File: src/rtl/fp_matvec_sequencer.sv
// fp_matvec_sequencer: issues one matrix row per cycle into a shared dot-product
// unit to form y = M*v (+bias), and tags each returning result with its row index.
//
// Ports:
//   clk, rst            clock, synchronous active-high reset (shared with the dot product)
//   start               one-cycle request, sampled only in IDLE
//   n_rows, n_cols      operation shape, sampled with start
//   bias_en, bias       optional bias for the c input, sampled with start
//   hold                stall, suppresses new row reads while high
//   vec                 vector v, held stable by the requester while busy
//   busy, done, cfg_err status: busy in ISSUE/DRAIN, done and cfg_err are one-cycle pulses
//   row_rd_en/addr/data row memory read port (data valid one cycle after rd_en)
//   dp_a/b/c/enable/ready  drive side of the dot-product unit
//   dp_out, dp_valid    result side of the dot-product unit
//   res_valid/data/idx  tagged result stream (no backpressure)
module fp_matvec_sequencer #(
  parameter int unsigned WIDTH      = 32,
  parameter int unsigned NUM_INPUTS = 5,
  parameter int unsigned MAX_ROWS   = 16,
  parameter int unsigned ROW_ADDR_W = $clog2(MAX_ROWS),
  parameter int unsigned NCOL_W     = $clog2(NUM_INPUTS + 1)
) (
  input  logic                          clk,
  input  logic                          rst,
  input  logic                          start,
  input  logic [ROW_ADDR_W:0]           n_rows,
  input  logic [NCOL_W-1:0]             n_cols,
  input  logic                          bias_en,
  input  logic [WIDTH-1:0]              bias,
  input  logic                          hold,
  input  logic [WIDTH*NUM_INPUTS-1:0]   vec,
  output logic                          busy,
  output logic                          done,
  output logic                          cfg_err,
  output logic                          row_rd_en,
  output logic [ROW_ADDR_W-1:0]         row_rd_addr,
  input  logic [WIDTH*NUM_INPUTS-1:0]   row_rd_data,
  output logic [WIDTH*NUM_INPUTS-1:0]   dp_a,
  output logic [WIDTH*NUM_INPUTS-1:0]   dp_b,
  output logic [WIDTH-1:0]              dp_c,
  output logic [NUM_INPUTS-1:0]         dp_enable,
  output logic                          dp_ready,
  input  logic [WIDTH-1:0]              dp_out,
  input  logic                          dp_valid,
  output logic                          res_valid,
  output logic [WIDTH-1:0]              res_data,
  output logic [ROW_ADDR_W-1:0]         res_idx
);

  typedef enum logic [1:0] {IDLE, ISSUE, DRAIN, DONE} state_t;

  state_t                state;
  logic [ROW_ADDR_W-1:0] issue_cnt;
  logic [ROW_ADDR_W-1:0] res_cnt;
  logic [ROW_ADDR_W-1:0] last_row;   // n_rows - 1, so both counters compare without widening
  logic                  cfg_ok;
  logic                  in_op;

  // Legal shape: 1..MAX_ROWS rows and 1..NUM_INPUTS columns.
  assign cfg_ok = (n_rows != '0) && (n_rows <= (ROW_ADDR_W+1)'(MAX_ROWS)) &&
                  (n_cols != '0) && (n_cols <= NCOL_W'(NUM_INPUTS));

  assign in_op = (state == ISSUE) || (state == DRAIN);

  // Read strobe reacts to hold in the same cycle so a stall costs no extra gap.
  assign row_rd_en   = (state == ISSUE) && !hold;
  assign row_rd_addr = issue_cnt;

  assign dp_a = row_rd_data;
  assign dp_b = vec;

  // Results outside an operation (e.g. stale pipeline contents) are dropped.
  assign res_valid = dp_valid && in_op;
  assign res_data  = dp_out;
  assign res_idx   = res_cnt;

  // Control FSM, counters and registered status outputs.
  always_ff @(posedge clk) begin
    if (rst) begin
      state     <= IDLE;
      issue_cnt <= '0;
      res_cnt   <= '0;
      last_row  <= '0;
      dp_c      <= '0;
      dp_enable <= '0;
      dp_ready  <= 1'b0;
      busy      <= 1'b0;
      done      <= 1'b0;
      cfg_err   <= 1'b0;
    end else begin
      done     <= 1'b0;
      cfg_err  <= 1'b0;
      // Row data returns one cycle after the read, so ready trails rd_en by one.
      dp_ready <= row_rd_en;

      if (row_rd_en) issue_cnt <= issue_cnt + ROW_ADDR_W'(1);
      if (res_valid) res_cnt   <= res_cnt + ROW_ADDR_W'(1);

      case (state)
        IDLE: begin
          if (start) begin
            if (cfg_ok) begin
              last_row  <= ROW_ADDR_W'(n_rows - (ROW_ADDR_W+1)'(1));
              dp_c      <= bias_en ? bias : '0;
              for (int unsigned i = 0; i < NUM_INPUTS; i++) begin
                dp_enable[i] <= (i < 32'(n_cols));
              end
              issue_cnt <= '0;
              res_cnt   <= '0;
              busy      <= 1'b1;
              state     <= ISSUE;
            end else begin
              cfg_err <= 1'b1;
            end
          end
        end
        ISSUE: begin
          if (row_rd_en && (issue_cnt == last_row)) state <= DRAIN;
        end
        DRAIN: begin
          if (res_valid && (res_cnt == last_row)) begin
            busy  <= 1'b0;
            done  <= 1'b1;
            state <= DONE;
          end
        end
        DONE: begin
          state <= IDLE;
        end
        default: begin
          state <= IDLE;
        end
      endcase
    end
  end

endmodule

File: config.mk
export PLATFORM = ihp-sg13g2
export DESIGN_NAME = fp_matvec_sequencer
export DESIGN_NICKNAME = d
export VERILOG_FILES = /design/src/rtl/fp_matvec_sequencer.sv
export SDC_FILE = /design/constraint.sdc
export NUM_CORES = 1
export LEC_CHECK = 0
export BUFFER_PORTS_ARGS = -buffer_cell sg13g2_buf_2
export CAP_MARGIN = 20
export CORE_AREA = 35 35 236 239
export DETAILED_ROUTE_END_ITERATION = 10
export DIE_AREA = 0 0 271 274
export PLACE_DENSITY = 0.59
export SLEW_MARGIN = 20
export SYNTH_ARGS = -nofsm -noshare
export SYNTH_HDL_FRONTEND = slang
export SYNTH_SLANG_ARGS = --single-unit
File: constraint.sdc
create_clock -name clk -period 1.3 [get_ports clk]
set_input_delay 0.13 -clock clk [delete_from_list [all_inputs] [get_ports clk]]
set_output_delay 0.13 -clock clk [all_outputs]
set_load 0.01 [all_outputs]
==> results.json, run 1 <==
{
  "status": "completed",
  "io_pins": 801,
  "setup_slack_ns": 0.148,
  "grt_use_total_pct": 3.74,
  "postCtsResizedCells": 0,
  "syn-cell-area_um2": 7720,
  "min_from": "hold",
  "drive_above_1_share_pct": 26.5,
  "place_hpwl_um": 18600,
  "ir_drop_mv": 4.86,
  "worst_path_largest_cell_delay_ns": 0.21,
  "clock_skew_ns": 0.00683,
  "regToRegSetupSlack_ns": 0.15,
  "setup_viol": 0,
  "cts_sinks": 55,
  "vias": 3075,
  "grt_pass1_vias": 3459,
  "finalCritPeriodShare_pct": 88.6,
  "slowest_stage": "and4_1",
  "grt_max_degree": 9,
  "routedWlPerCell_um": 48.1,
  "layout_commonest_cell": "buf_2",
  "crit_path_start_kind": "register",
  "grt_pass1_wl_um": 29100,
  "yosys_warnings": 1,
  "fmax_mhz": 868,
  "hold_viol_final": 0,
  "holdBufCountCts": 0,
  "maxSlewHeadroom_pct": 89.0,
  "start_util_pct": 19.2,
  "syn_avg_cell_area_um2": 12.2,
  "io_buffers": 96,
  "fp-row-count": 53,
  "powerDensity_nw_per_um2": 570,
  "hp-class": "input pin to register",
  "clockRootBuffer": "buf_8",
  "htreeDepth": 3,
  "critPathTopFamily": "simple AND/OR/NAND/NOR gates",
  "tritoncts": "done",
  "drt-total-wl_um": 22200,
  "grt.overflow.total": 0,
  "coreArea_um2": 40200,
  "tightest_slew_ns": 0.277,
  "diodes": 0,
  "die-area_um2": 74300,
  "reg2reg_to": "dp_c[10]",
  "nWellTaps": 0,
  "drc": 0,
  "worstSetupPathType": "register to register",
  "min_path_cells": 2,
  "die_x_um": 271,
  "crit_fanout": 8,
  "drv_fanout": 0,
  "leakage_nw": 2120,
  "netlist_instances": 635,
  "path_cells": "nor2_1 -> and4_1 -> buf_8 -> buf_1 -> nand4_1 -> a21oi_1",
  "drt_iter0_drc": 123,
  "postCtsSetupBuffers": 0,
  "maxSlewViolCount": 0,
  "reg2reg_depth": 6,
  "cp.required_ns": 1.36,
  "netlist-cell-type-count": 28,
  "final_cell_mix": "buf_2, dfrbpq_1, tiehi",
  "rr_startpoint": "state[0]",
  "vias_per_cell": 6.67,
  "fill_cells": 2966,
  "yosysSeqAreaShare_pct": 34.9,
  "period_minus_slack_ns": 1.15,
  "holdPathEnd": "dp_ready",
  "max-cap-violations": 0,
  "rsz0062_at_grt": "false",
  "worst-path-buf-inv": 2,
  "cp.arrival_ns": 1.21,
  "cts_buffers": 9,
  "area_delta_synth_final_pct": -14.5,
  "antenna_found_initial": 0,
  "clk_latency_ns": 0.19,
  "clk_pin_slew_ns": 0.03,
  "first_pass_iters": 4,
  "finalNetCount": 860,
  "clockBufferDepth": 2,
  "end_kind": "register",
  "tns_ns": 0,
  "place_congestion": 0.523,
  "postRouteAntennaNets": 0,
  "die_h_um": 274,
  "dp_slack_ns": -0.0150,
  "ys_seq_elements": 55
}
==> area by class of cell <==
class	instances	area, um^2	area share, %
Timing Repair Buffer	142	1300	19.7
Tie cell	55	399	6.05
Clock buffer	9	212	3.22
Sequential cell	55	2690	40.8
Inverter	6	32.7	0.495
Clock inverter	1	5.44	0.0825
Multi-Input combinational cell	193	1950	29.6
==> routing by layer <==
layer	GRT usage [%]	vias to the layer above	routed length [um]
Metal5	0.0740	-	117
Metal2	6.59	1521	9580
Metal1	-	1372	-
Metal4	1.13	6	1300
Metal3	7.16	176	11200
==> logic make-up (layout without fill, tap and decap cells) <==
group	after synthesis	in the layout	share of synthesized area [%]
xor gates and xnor gates	19	19	3.57
buffers and inverters	386	158	39.7
and+or+nand+nor	89	89	11.6
AOI/OAI and AO/OA	85	85	10.1
DFF	55	55	34.9
other	1	55	0.0940
==> worst max path at each step <==
stage	slack [ns]	start	endpoint	cells past startpoint
floorplan	0.30	state[0]	dp_c[26]	6
global placement	0.002	n_rows[1]	dp_c[15]	7
detailed placement	-0.02	n_rows[1]	dp_c[16]	7
CTS	0.11	state[0]	dp_c[10]	6
global route	0.01	state[1]	dp_c[9]	6
finish	0.15	state[0]	dp_c[10]	6
==> power by group <==
group	total [mW]	internal, mW	switching, mW
logic	0.416	0.168	0.248
registers	2.39	2.36	0.0252
clock network	0.955	0.513	0.441
==> per-stage QoR <==
step	std cells	instance area, um^2	power, mW	util, %	hold WS (ns)
after floorplan	689	8120	3.03	-	0.189
after detailed placement	451	6380	2.84	15.9	0.260
after CTS	461	6600	3.81	16.4	0.0871
final	461	6600	3.76	16.4	0.0999
after global routing	461	6600	3.93	16.4	0.0820
after global placement	451	6380	2.84	15.9	0.260
==> synthesized netlist by cell type (all sizes together) <==
| cell | instances | share of area (%) |
|---|---|---|
| or3 | 3 | 0.49 |
| nand3 | 8 | 0.94 |
| and4 | 1 | 0.19 |
| and3 | 2 | 0.33 |
| a21o | 2 | 0.33 |
| dfrbpq | 55 | 35 |
| and2 | 3 | 0.35 |
| nor4 | 4 | 0.70 |
| nand4 | 37 | 5.2 |
| nand2b | 4 | 0.47 |
| nand3b | 1 | 0.16 |
| o21ai | 39 | 4.6 |
| xnor2 | 6 | 1.1 |
| nor3 | 10 | 1.2 |
| nor2b | 4 | 0.47 |
| buf | 380 | 39 |
| tiehi | 1 | 0.094 |
| a22oi | 1 | 0.14 |
| a21oi | 43 | 5.1 |
| inv | 6 | 0.42 |
| nand2 | 2 | 0.19 |
| nor2 | 10 | 0.94 |
| xor2 | 13 | 2.4 |
==> flip-flops by register name, summed over array words and instances, names as in the netlist <==
register	count
busy	1
done	1
dp_enable	5
row_rd_addr	4
state	2
dp_ready	1
last_row	4
dp_c	32
cfg_err	1
res_idx	4
No activity file was read; power rests on OpenSTA's default activity.
==> run 2, diff against run 1 <==
--- a/config.mk
+++ b/config.mk
@@ -10,7 +10,6 @@
 export CORE_AREA = 35 35 236 239
 export DETAILED_ROUTE_END_ITERATION = 10
 export DIE_AREA = 0 0 271 274
-export PLACE_DENSITY = 0.59
 export SLEW_MARGIN = 20
 export SYNTH_ARGS = -nofsm -noshare
 export SYNTH_HDL_FRONTEND = slang
==> results.json, run 2 (synthesis gave the netlist of run 1 again) <==
{
  "crit_fanout": 5,
  "die_x_um": 271,
  "antenna_found_initial": 0,
  "postCtsResizedCells": 0,
  "regMostFlops": "dp_c",
  "maxSlewViolCount": 0,
  "wl_metal4_um": 1460,
  "report.power.total_mw": 3.81,
  "vias_per_cell": 6.60,
  "die_h_um": 274,
  "powerDensity_nw_per_um2": 565,
  "grt_util_metal2_pct": 7.13,
  "cts_sinks": 55,
  "fill_cells": 2962,
  "io_buffers": 96,
  "clock_skew_ns": 0.00332,
  "layout_commonest_cell": "buf_2",
  "postCtsSetupBuffers": 0,
  "drv_fanout": 0,
  "finalCritPeriodShare_pct": 87.7,
  "grt_use_total_pct": 3.83,
  "critPathTopFamily": "simple AND/OR/NAND/NOR gates",
  "end_kind": "register",
  "worst-path-buf-inv": 2,
  "finalNetCount": 864,
  "grt.overflow.total": 0,
  "worst_path_largest_cell_delay_ns": 0.24,
  "clockBufferDepth": 2,
  "maxSlewHeadroom_pct": 87.8,
  "postRouteAntennaNets": 0,
  "slowest_stage": "and4_1",
  "drc": 0,
  "leakage_nw": 2110,
  "htreeDepth": 3,
  "tightest_slew_ns": 0.305,
  "clk_latency_ns": 0.18,
  "ir_drop_mv": 5.32,
  "wl_metal2_um": 9810,
  "area_delta_synth_final_pct": -12.6,
  "fp-row-count": 53,
  "rsz0062_at_grt": "false",
  "clk_pin_slew_ns": 0.03,
  "tns_ns": 0,
  "cts_buffers": 9,
  "crit_path_start_kind": "register",
  "hold_viol_final": 0,
  "place_congestion": 0.521,
  "hold_slack_ns": 0.0992,
  "place_hpwl_um": 18800,
  "start_util_pct": 19.2,
  "status": "completed",
  "die-area_um2": 74300,
  "drt-total-wl_um": 22400,
  "grt_pass1_vias": 3468,
  "grt_use_metal3_pct": 7.05,
  "coreArea_um2": 40200,
  "drt_iter0_drc": 175,
  "clockRootBuffer": "buf_8",
  "final_cell_mix": "buf_2, dfrbpq_1, tiehi",
  "holdBufCountCts": 0,
  "fmax_mhz": 877,
  "largest_reg_flops": 32,
  "grt_busiest_layer": "Metal2",
  "max-cap-violations": 0,
  "grt_pass1_wl_um": 29800,
  "fin_util_pct": 16.8,
  "reg.largest.list": "dp_c x32, dp_enable x5",
  "wl_metal3_um": 11100,
  "drive_above_1_share_pct": 27.5,
  "nWellTaps": 0,
  "cp.arrival_ns": 1.20,
  "hp-class": "input pin to register",
  "io_pins": 801,
  "worstSetupPathType": "register to register",
  "grt.metal4_usage_pct": 1.20,
  "cp.required_ns": 1.36,
  "diodes": 0,
  "period_minus_slack_ns": 1.14,
  "vias": 3067,
  "first_pass_iters": 4,
  "tritoncts": "done",
  "path_cells": "nor2_1 -> and4_1 -> buf_8 -> buf_1 -> nand4_1 -> a21oi_1",
  "setup_viol": 0,
  "routedWlPerCell_um": 48.1,
  "grt_max_degree": 9
}
-- run 2: changes by cell type in the layout (fill, tap and decap cells not counted) --
cell	change
buf_1	-2
buf_2	-3
buf_4	+2
buf_8	+7
-- run 2: routing by layer --
metal	share of wire (%)	vias to the layer above
Metal5	0.17	-
Metal2	44	1504
Metal1	-	1381
Metal3	49	176
Metal4	6.5	6
-- run 2: where the power goes --
| group | total [mW] | internal [mW] | switching (mW) |
|---|---|---|---|
| Sequential | 2.39 | 2.36 | 0.0247 |
| Clock | 0.967 | 0.513 | 0.452 |
| Combinational | 0.457 | 0.200 | 0.257 |
-- run 2: worst paths after layout --
path	from	to	slack [ns]	depth (start not counted)
max	state[0]	dp_c[16]	0.16	6
min	hold	dp_ready	0.1	2
max reg2reg	state[0]	dp_c[16]	0.16	6
min reg2reg	dp_enable[0]	dp_enable[0]	0.30	2
-- run 2: worst register-to-register path: stages (launching register included) --
cell and delay (ns):
dfrbpq_1 0.17, nor2_1 0.09, and4_1 0.24, buf_8 0.11, buf_1 0.12, nand4_1 0.17, a21oi_1 0.10
-- run 2: per-stage QoR --
stage,instances,setup WS (ns),cell area [um^2]
2_1_floorplan,689,0.298,8120
3_3_place_gp,455,0.0754,6540
3_5_place_dp,455,0.0272,6540
4_1_cts,465,0.164,6750
5_1_grt,465,0.0491,6750
6_report,465,0.160,6750
-- run 2: layout make-up --
cell class | instances | area [um^2] | area share, %
inverters | 6 | 32.7 | 0.484
repair buffers | 146 | 1460 | 21.5
flip-flops and latches | 55 | 2690 | 39.9
tie cells | 55 | 399 | 5.91
clock buffers | 9 | 212 | 3.14
multi-input cells | 193 | 1950 | 28.9
clock inverters | 1 | 5.44 | 0.0806
==> run 3, diff against run 2 <==
--- a/config.mk
+++ b/config.mk
@@ -10,6 +10,7 @@
 export CORE_AREA = 35 35 236 239
 export DETAILED_ROUTE_END_ITERATION = 10
 export DIE_AREA = 0 0 271 274
+export HOLD_SLACK_MARGIN = 0.1
 export SLEW_MARGIN = 20
 export SYNTH_ARGS = -nofsm -noshare
 export SYNTH_HDL_FRONTEND = slang
==> results.json, run 3 (synthesis gave the netlist of run 1 again) <==
{
  "rsz0062_at_grt": "false",
  "worst_path_largest_cell_delay_ns": 0.24,
  "cp.required_ns": 1.36,
  "reg2reg_depth": 6,
  "crit_fanout": 5,
  "dp_slack_ns": 0.0272,
  "seqCellArea_um2": 2690,
  "grt_pass1_wl_um": 29800,
  "powerDensity_nw_per_um2": 563,
  "largest_reg_flops": 32,
  "reg.largest.list": "dp_c x32, dp_enable x5",
  "fill_cells": 2962,
  "tns_ns": 0,
  "setup_viol": 0,
  "multi_input_area_um2": 1950,
  "grt_pass1_vias": 3473,
  "min_path_cells": 3,
  "postRouteAntennaNets": 0,
  "setup_slack_ns": 0.160,
  "startpoint": "state[0]",
  "cts_buffers": 9,
  "clockBufferDepth": 2,
  "die_h_um": 274,
  "postCtsSetupBuffers": 0,
  "status": "completed",
  "clockRootBuffer": "buf_8",
  "cp.arrival_ns": 1.20,
  "clk_latency_ns": 0.18,
  "holdBufCountCts": 1,
  "path_cells": "nor2_1 -> and4_1 -> buf_8 -> buf_1 -> nand4_1 -> a21oi_1",
  "endpoint": "dp_c[16]",
  "first_pass_iters": 4,
  "grt.overflow.total": 0,
  "sw_frac_of_total_pct": 19.3,
  "nWellTaps": 0,
  "leakage_nw": 2110,
  "crit_path_start_kind": "register",
  "highest_layer": "Metal5",
  "finalNetCount": 865,
  "end_kind": "register",
  "place_congestion": 0.521,
  "fp-row-count": 53,
  "p_sw_mw": 0.734,
  "regToRegSetupSlack_ns": 0.16,
  "coreArea_um2": 40200,
  "finalCritPeriodShare_pct": 87.7,
  "grt_use_total_pct": 3.83,
  "maxSlewViolCount": 0,
  "period_minus_slack_ns": 1.14,
  "start_util_pct": 19.2,
  "power_frac_comb_pct": 12.0,
  "ir_drop_mv": 5.32,
  "hold_viol_final": 0,
  "vias": 3074,
  "max-cap-violations": 0,
  "worstSetupPathType": "register to register",
  "slowest_stage": "and4_1",
  "grt_max_degree": 9,
  "io_pins": 801,
  "wl_metal3_um": 11100,
  "routedWlPerCell_um": 48.1,
  "regMostFlops": "dp_c",
  "hp-class": "input pin to register",
  "maxSlewHeadroom_pct": 87.8,
  "cts_sinks": 55,
  "antenna_found_initial": 0,
  "io_buffers": 96,
  "tightest_slew_ns": 0.305,
  "drt-total-wl_um": 22400,
  "pwr-share-seq_pct": 62.6,
  "diodes": 0,
  "drc": 0,
  "final_cell_mix": "buf_2, dfrbpq_1, tiehi",
  "rr_startpoint": "state[0]",
  "clock_skew_ns": 0.00332,
  "reg2reg_to": "dp_c[16]",
  "place_hpwl_um": 18800,
  "die-area_um2": 74300,
  "tritoncts": "done",
  "clk_pin_slew_ns": 0.03,
  "area_delta_synth_final_pct": -12.4,
  "wl_metal4_um": 1460,
  "vias_per_cell": 6.60,
  "drive_above_1_share_pct": 27.5,
  "postCtsResizedCells": 0,
  "die_x_um": 271,
  "clkPwrFrac_pct": 25.3,
  "htreeDepth": 3,
  "layout_commonest_cell": "buf_2",
  "fmax_mhz": 877,
  "drt_iter0_drc": 203,
  "drv_fanout": 0,
  "p_int_mw": 3.08,
  "wl_metal2_um": 9840
}
## run 3: changes by cell type in the layout (fill, tap and decap cells not counted)
cell           previous run  this run
dlygate4sd3_1             0         1
## run 3: worst min path at each step
stage | startpoint | to | slack, ns
finish | bias[3] | dp_c[3] | 0.13
global route | bias[7] | dp_c[7] | 0.11
CTS | bias[3] | dp_c[3] | 0.11
detailed placement | row_rd_data[117] | dp_a[117] | 0.26
global placement | row_rd_data[117] | dp_a[117] | 0.26
floorplan | hold | dp_ready | 0.19
## run 3: power by group through the flow
stage | registers (mW) | logic, mW | clock network [mW]
finish | 2.39 | 0.459 | 0.967
floorplan | 2.42 | 0.611 | 0
detailed placement | 2.41 | 0.464 | 0
global route | 2.39 | 0.514 | 1.09
global placement | 2.41 | 0.462 | 0
CTS | 2.39 | 0.468 | 1.02
## run 3: layout make-up
| class | instances | share of cell area (%) |
|---|---|---|
| clock buffer | 9 | 3.14 |
| inverter | 6 | 0.482 |
| tie | 55 | 5.90 |
| sequential | 55 | 39.8 |
| multi-input combinational | 193 | 28.9 |
| timing repair buffer | 147 | 21.7 |
| clock inverter | 1 | 0.0804 |
## run 3: per-stage QoR
| step | area (um^2) | util [%] | total power, mW | hold slack [ns] | cells |
|---|---|---|---|---|---|
| 6_report | 6770 | 16.8 | 3.81 | 0.131 | 466 |
| 5_1_grt | 6770 | 16.8 | 3.99 | 0.113 | 466 |
| 4_1_cts | 6770 | 16.8 | 3.88 | 0.107 | 466 |
| 3_5_place_dp | 6540 | 16.3 | 2.88 | 0.260 | 455 |
| 3_3_place_gp | 6540 | 16.3 | 2.87 | 0.260 | 455 |
| 2_1_floorplan | 8120 | - | 3.03 | 0.189 | 689 |
## run 3: critical path, delay by kind of cell, from the launching register on
| family | cells | cell delay, ns |
|---|---|---|
| simple gates | 3 | 0.50 |
| buf+inv | 2 | 0.23 |
| flops | 1 | 0.17 |
| compound gates | 1 | 0.10 |
## run 3: layer usage
metal	up-vias	global-route usage [%]
Metal1	1383	-
Metal2	1505	7.13
Metal3	180	7.06
Metal4	6	1.20
Metal5	-	0.0231
